<file path="src/rtl/gpio_ctrl.sv">
// gpio_ctrl - memory-mapped GPIO peripheral.
//
// Each pin has an output register and a direction register. Inputs pass
// through a 2-flop synchronizer. Rising edges are captured in sticky EDGE bits
// that are cleared by writing 1s (W1C), and irq is a level interrupt.
// Read data is registered, so a read has one cycle of latency.
//
// Register map (word offset = gpio_addr[4:2]):
//   0 OUT (RW)   1 DIR (RW)   2 IN (RO)   3 EDGE (R/W1C)   4 IRQ_EN (RW)
//   5 OUT_SET (WO)   6 OUT_CLR (WO)   7 reserved
//   Write-only and reserved offsets read as 0. Bits at or above N_GPIO read as 0.
//
// Ports:
//   clk, reset          clock and synchronous active-high reset
//   gpio_we             write strobe, already qualified by the GPIO select
//   gpio_addr           byte address; only bits [4:2] are decoded
//   gpio_wdata          write data
//   gpio_rdata          registered read data
//   pin_in              asynchronous pad inputs
//   pin_out, pin_oe     pad output values and output enables (1 = drive)
//   irq                 |(EDGE & IRQ_EN)
//
// Optional feature: define GPIO_DEBOUNCE_EN to add a per-pin debounce stage.
// A synchronized input is accepted only after it has differed from the
// accepted value for DEBOUNCE_CYCLES consecutive cycles.

module gpio_ctrl #(
   parameter int unsigned N_GPIO          = 16,
   parameter int unsigned DEBOUNCE_CYCLES = 4
) (
   input  logic              clk,
   input  logic              reset,
   input  logic              gpio_we,
   input  logic [31:0]       gpio_addr,
   input  logic [31:0]       gpio_wdata,
   output logic [31:0]       gpio_rdata,
   input  logic [N_GPIO-1:0] pin_in,
   output logic [N_GPIO-1:0] pin_out,
   output logic [N_GPIO-1:0] pin_oe,
   output logic              irq
);

   typedef enum logic [2:0] {
      OFF_OUT     = 3'd0,
      OFF_DIR     = 3'd1,
      OFF_IN      = 3'd2,
      OFF_EDGE    = 3'd3,
      OFF_IRQ_EN  = 3'd4,
      OFF_OUT_SET = 3'd5,
      OFF_OUT_CLR = 3'd6,
      OFF_RSVD    = 3'd7
   } reg_off_e;

   if (N_GPIO < 1 || N_GPIO > 32 || DEBOUNCE_CYCLES < 1) begin : g_bad_param
      $error("gpio_ctrl: N_GPIO must be 1..32 and DEBOUNCE_CYCLES >= 1");
   end

   reg_off_e          off;
   logic [N_GPIO-1:0] wd;
   logic [N_GPIO-1:0] out_q;
   logic [N_GPIO-1:0] dir_q;
   logic [N_GPIO-1:0] edge_q;
   logic [N_GPIO-1:0] irq_en_q;
   logic [N_GPIO-1:0] sync1_q;
   logic [N_GPIO-1:0] sync2_q;
   logic [N_GPIO-1:0] prev_q;
   logic [N_GPIO-1:0] acc;
   logic [N_GPIO-1:0] edge_clr;
   logic [N_GPIO-1:0] edge_set;
   logic [31:0]       rd_mux;
   logic              unused_bits;

   assign off         = reg_off_e'(gpio_addr[4:2]);
   assign wd          = gpio_wdata[N_GPIO-1:0];
   assign unused_bits = ^{gpio_addr[31:5], gpio_addr[1:0], gpio_wdata};

   // Input synchronizer and the previous-accepted-value flop used for edge detection.
   always_ff @(posedge clk) begin
      if (reset) begin
         sync1_q <= '0;
         sync2_q <= '0;
         prev_q  <= '0;
      end else begin
         sync1_q <= pin_in;
         sync2_q <= sync1_q;
         prev_q  <= acc;
      end
   end

`ifdef GPIO_DEBOUNCE_EN
   localparam int unsigned   CW       = $clog2(DEBOUNCE_CYCLES + 1);
   localparam logic [CW-1:0] CNT_LAST = CW'(DEBOUNCE_CYCLES - 1);

   logic [CW-1:0]     cnt_q [N_GPIO];
   logic [N_GPIO-1:0] acc_q;

   // The counter tracks how long sync2 has disagreed with the accepted value.
   // The new value is taken on the DEBOUNCE_CYCLES-th consecutive mismatch.
   always_ff @(posedge clk) begin
      if (reset) begin
         acc_q <= '0;
         for (int unsigned i = 0; i < N_GPIO; i++) begin
            cnt_q[i] <= '0;
         end
      end else begin
         for (int unsigned i = 0; i < N_GPIO; i++) begin
            if (sync2_q[i] != acc_q[i]) begin
               if (cnt_q[i] == CNT_LAST) begin
                  acc_q[i] <= sync2_q[i];
                  cnt_q[i] <= '0;
               end else begin
                  cnt_q[i] <= cnt_q[i] + CW'(1);
               end
            end else begin
               cnt_q[i] <= '0;
            end
         end
      end
   end

   assign acc = acc_q;
`else
   assign acc = sync2_q;
`endif

   // A rising edge detected in the same cycle as a W1C of that bit keeps the bit set.
   assign edge_clr = (gpio_we && off == OFF_EDGE) ? wd : '0;
   assign edge_set = acc & ~prev_q;

   always_ff @(posedge clk) begin
      if (reset) begin
         out_q    <= '0;
         dir_q    <= '0;
         irq_en_q <= '0;
         edge_q   <= '0;
      end else begin
         edge_q <= (edge_q & ~edge_clr) | edge_set;
         if (gpio_we) begin
            case (off)
               OFF_OUT:     out_q    <= wd;
               OFF_DIR:     dir_q    <= wd;
               OFF_IRQ_EN:  irq_en_q <= wd;
               OFF_OUT_SET: out_q    <= out_q | wd;
               OFF_OUT_CLR: out_q    <= out_q & ~wd;
               default:     ;
            endcase
         end
      end
   end

   // The read mux sees the pre-write register values, so a read and a write
   // to the same address in one cycle return the old contents.
   always_comb begin
      rd_mux = '0;
      case (off)
         OFF_OUT:    rd_mux[N_GPIO-1:0] = out_q;
         OFF_DIR:    rd_mux[N_GPIO-1:0] = dir_q;
         OFF_IN:     rd_mux[N_GPIO-1:0] = acc;
         OFF_EDGE:   rd_mux[N_GPIO-1:0] = edge_q;
         OFF_IRQ_EN: rd_mux[N_GPIO-1:0] = irq_en_q;
         default:    ;
      endcase
   end

   always_ff @(posedge clk) begin
      if (reset) begin
         gpio_rdata <= '0;
      end else begin
         gpio_rdata <= rd_mux;
      end
   end

   assign pin_out = out_q;
   assign pin_oe  = dir_q;
   assign irq     = |(edge_q & irq_en_q);

endmodule
</file>
<file path="config.mk">
export PLATFORM = asap7
export DESIGN_NAME = gpio_ctrl
export DESIGN_NICKNAME = d
export VERILOG_FILES = /design/src/rtl/gpio_ctrl.sv
export SDC_FILE = /design/constraint.sdc
export NUM_CORES = 1
export LEC_CHECK = 0
export BUFFER_PORTS_ARGS = -buffer_cell BUFx4_ASAP7_75t_R
export CAP_MARGIN = 15
export CORE_AREA = 1 1 21.3 13.5
export CORNER = TC
export DETAILED_ROUTE_END_ITERATION = 6
export DIE_AREA = 0 0 22.3 14.5
export SLEW_MARGIN = 20
export SYNTH_ARGS = -nofsm -noshare
export SYNTH_HDL_FRONTEND = slang
export SYNTH_SLANG_ARGS = --single-unit
</file>
<file path="constraint.sdc">
# times in ps, capacitances in fF
create_clock -name clk -period 200 [get_ports clk]
set_input_delay 10 -clock clk [delete_from_list [all_inputs] [get_ports clk]]
set_output_delay 10 -clock clk [all_outputs]
set_load 5 [all_outputs]
</file>
==> reports/results.txt <==
GR Util All Layers = 7.444%
diode insertion count for antenna repair = 0
flops & latches, synth = 128
M3 wire length = 865 um
router iterations before antenna repair = 4
Root Buffer = BUFx4_ASAP7_75t_R
Fmax = 3897 MHz
yosys synthesis warning count = 1
Sw Ratio = 23.52%
Power per Cell Area = 18080 mW/mm^2
Overflow after GRT = 0
first element of the critical path = edge_q[15]$_SDFF_PP0_
Initial Utilization = 31.06%
post-route M2 wirelength = 832 um
HPWL after DPL = 1.307 mm
placeable core area = 251.5 um^2
clock edge transition at the registers on the reported setup and hold paths = 15 ps
Layout Nets = 939
Peak VDD IR = 7.941 mV
drt wl/cell = 2.030 um
time the worst path needs with I/O delays and setup = 256.6 ps
global-route wire length before repair = 2.996 mm
Cell Area, Synth = 78.11 um^2
Critical Path Source Type = flop
part of the total power dissipated in combinational logic = 14.3%
area delta synth->final = 41.35%
Die Span X = 22.30 um
floorplan die height = 14.50 um
unrepaired setup endpoints after global routing = true
Int Pwr = 1.526 mW
category of the critical setup timing path = flop to output pin
Via-to-Cell Ratio = 6.486
worst-case setup margin in the final layout = -56.59 ps
routed wire length on M4 = 172 um
ratio of final minimum period to clock period = 128.3%
H-tree depth = 4
area post-placement = 89.81 um^2
Netlist cell types = 31
clock latency on the worst-skew pair = 84 ps
Min-Delay Path Class = primary input to flop
share of power burned in registers = 40.9%
average size of a mapped cell = 0.1361 um^2
violations in the final reports = setup timing
share of the yosys chip area belonging to registers = 47.79%
remaining antenna violation count after routing = 0
TritonCTS buffer count = 17
WP data arrival = 247 ps
number of global-route vias before repair = 5918
actual transition at the worst max-transition pin = 148.2 ps
gate count of the mapped netlist = 574
number of maximum-capacitance constraint violations = 0
maximum number of pins on one net before global-route repair = 34
Final Wtd Congestion = 0.5640
final core area utilization = 43.90%
total routed wirelength = 1.949 mm
ports placed on the boundary = 148
Async SR Flop Fraction = 0%
startpoint of the worst hold path = reset
Worst setup EP type = output pin
worst rel slew slack = 53.67%
Psw = 469.4 uW
DR iter-0 viols = 180
number of cell rows = 46
Primary FF master, synth = DFFHQNx1_ASAP7_75t_R
worst clock skew on the final layout = 5.664 ps
number of buffers on the longest clock path = 2
launch instance of the worst register-to-register path = pin_out[12]$_SDFFE_PP0P_
via count of the routed design = 6227
maximum fanout encountered on the critical timing path = 3
leakage power total = 115.5 nW
clock group share of total power = 44.8%
share of layout cells above drive strength 1 = 52.88%
total setup violations reported at the end of the flow = 1
clock tree from TritonCTS = done
data required time of the worst path = 190 ps
DRC viols = 0
final instance area = 110.4 um^2
clk sinks = 128
outcome = finished, violations left
area enclosed by the die boundary = 323.4 um^2
number of failing hold endpoints at the final stage = 0
number of pins with negative max-slew slack in the final report = 0
port buffer count = 86
[registers in the layout (all words and copies together), names as in the netlist]
signal      count
sync1_q        16
prev_q         16
irq_en_q       16
gpio_rdata     16
edge_q         16
pin_oe         16
acc            16
pin_out        16
[what timing repair did]
item / 4_1_cts / 5_1_grt
setup buffers: 35 / 25
endpoints found under the setup margin: 33 / 29
hold buffers: 113 / 6
pin swaps: 2 / 1
hold endpoints to repair: 106 / 6
gates resized for setup: 15 / 28
[kinds of logic (layout without fill, tap and decap cells)]
logic type	after synthesis	in the layout	synth area share, %
AND/OR/NAND/NOR	162	162	18.39
AO/OA/AOI/OAI	160	160	24.12
flip-flops	128	128	47.79
buffers and inverters	121	400	9.203
XOR/XNOR	2	2	0.4480
other	1	16	0.05600
[power groups by stage]
stage / combinational [mW] / clock [mW] / sequential [mW]
after global routing: 0.297 / 0.929 / 0.817
after floorplan: 0.150 / 0 / 0.840
after global placement: 0.213 / 0 / 0.843
after CTS: 0.270 / 0.903 / 0.817
final: 0.285 / 0.895 / 0.817
after detailed placement: 0.214 / 0 / 0.843
[cell usage in the layout (no fill, tap or decap), types with 2 or more instances in the layout]
cell,netlist,final
AND2x2_ASAP7_75t_R,41,41
AND4x1_ASAP7_75t_R,5,5
AO21x1_ASAP7_75t_R,27,27
AO21x2_ASAP7_75t_R,10,10
AO22x1_ASAP7_75t_R,16,16
AO32x1_ASAP7_75t_R,4,4
AOI21x1_ASAP7_75t_R,29,29
BUFx10_ASAP7_75t_R,0,18
BUFx2_ASAP7_75t_R,38,120
BUFx24_ASAP7_75t_R,0,3
BUFx3_ASAP7_75t_R,5,77
BUFx4_ASAP7_75t_R,0,60
BUFx4f_ASAP7_75t_R,0,19
BUFx6f_ASAP7_75t_R,5,25
DFFHQNx1_ASAP7_75t_R,128,128
INVx1_ASAP7_75t_R,70,65
INVx2_ASAP7_75t_R,2,7
INVx3_ASAP7_75t_R,1,6
NAND2x1_ASAP7_75t_R,51,51
NOR2x1_ASAP7_75t_R,53,53
OA211x2_ASAP7_75t_R,33,33
OA21x2_ASAP7_75t_R,8,8
OA22x2_ASAP7_75t_R,16,16
OA33x2_ASAP7_75t_R,12,12
OAI22x1_ASAP7_75t_R,4,4
OR2x2_ASAP7_75t_R,2,2
OR3x1_ASAP7_75t_R,6,6
TIELOx1_ASAP7_75t_R,1,16
[critical path: stages (launching register included)]
cell,delay [ps]
DFFHQNx1_ASAP7_75t_R,62
OA22x2_ASAP7_75t_R,29
AND4x1_ASAP7_75t_R,32
NAND2x1_ASAP7_75t_R,14
BUFx6f_ASAP7_75t_R,22
[per-stage QoR]
step / power, mW / setup TNS (ps) / worst slack (ps) / cells / hold slack [ps]
after global placement: 1.056 / -0.8111 / -0.4428 / 750 / 40.52
after global routing: 2.043 / -84.95 / -64.49 / 960 / -0.02424
after floorplan: 0.9895 / 0 / 10.30 / 589 / 16.05
after CTS: 1.990 / -62.81 / -57.17 / 929 / 0.02687
after detailed placement: 1.058 / -5.654 / -1.430 / 750 / 40.59
final: 1.996 / -56.59 / -56.59 / 960 / 3.018
[layout make-up]
type                            count  area [um^2]
Fill cell                        1224        141.1
Tie cell                           16       0.6998
Multi-Input combinational cell    324        33.55
Inverter                           73        3.324
Tap cell                           92        2.683
Clock inverter                      5       0.3645
Sequential cell                   128        37.32
Clock buffer                       26        5.511
Timing Repair Buffer              296        26.94
[cells in the mapped netlist, types with 2 or more instances]
cell type | instances | area, um^2
OR2x2_ASAP7_75t_R | 2 | 0.1750
OA21x2_ASAP7_75t_R | 8 | 0.8165
AO21x2_ASAP7_75t_R | 10 | 1.021
AO32x1_ASAP7_75t_R | 4 | 0.4666
OA211x2_ASAP7_75t_R | 33 | 3.849
NAND2x1_ASAP7_75t_R | 51 | 4.461
AOI21x1_ASAP7_75t_R | 29 | 3.383
NOR2x1_ASAP7_75t_R | 53 | 4.636
BUFx3_ASAP7_75t_R | 5 | 0.4374
DFFHQNx1_ASAP7_75t_R | 128 | 37.32
OA33x2_ASAP7_75t_R | 12 | 1.750
AND2x2_ASAP7_75t_R | 41 | 3.587
OA22x2_ASAP7_75t_R | 16 | 2.333
INVx1_ASAP7_75t_R | 70 | 3.062
AND4x1_ASAP7_75t_R | 5 | 0.5103
OAI22x1_ASAP7_75t_R | 4 | 0.5832
OR3x1_ASAP7_75t_R | 6 | 0.5249
BUFx6f_ASAP7_75t_R | 5 | 0.7290
INVx2_ASAP7_75t_R | 2 | 0.1166
BUFx2_ASAP7_75t_R | 38 | 2.770
AO21x1_ASAP7_75t_R | 27 | 2.362
AO22x1_ASAP7_75t_R | 16 | 2.100
[per-layer routing]
layer	global-route usage (%)	part of all wire, %	up-vias
M5	2.425	4.0	0
M1	-	-	2449
M7	0	0	-
M3	13.71	44	393
M2	17.55	43	3293
M6	0	0	0
M4	2.737	8.8	92
[path summary, 6_finish.rpt]
| check | endpoint | slack (ps) | cells past startpoint |
|---|---|---|---|
| setup / recovery | irq | -57 | 4 |
| hold / removal | gpio_rdata[15]$_SDFF_PP0_ | 3 | 5 |
| setup reg to reg | gpio_rdata[12]$_SDFF_PP0_ | 10 | 6 |
| hold reg to reg | acc[5]$_SDFF_PP0_ | 49 | 1 |
Note: power is estimated with default switching activity, not from simulation.
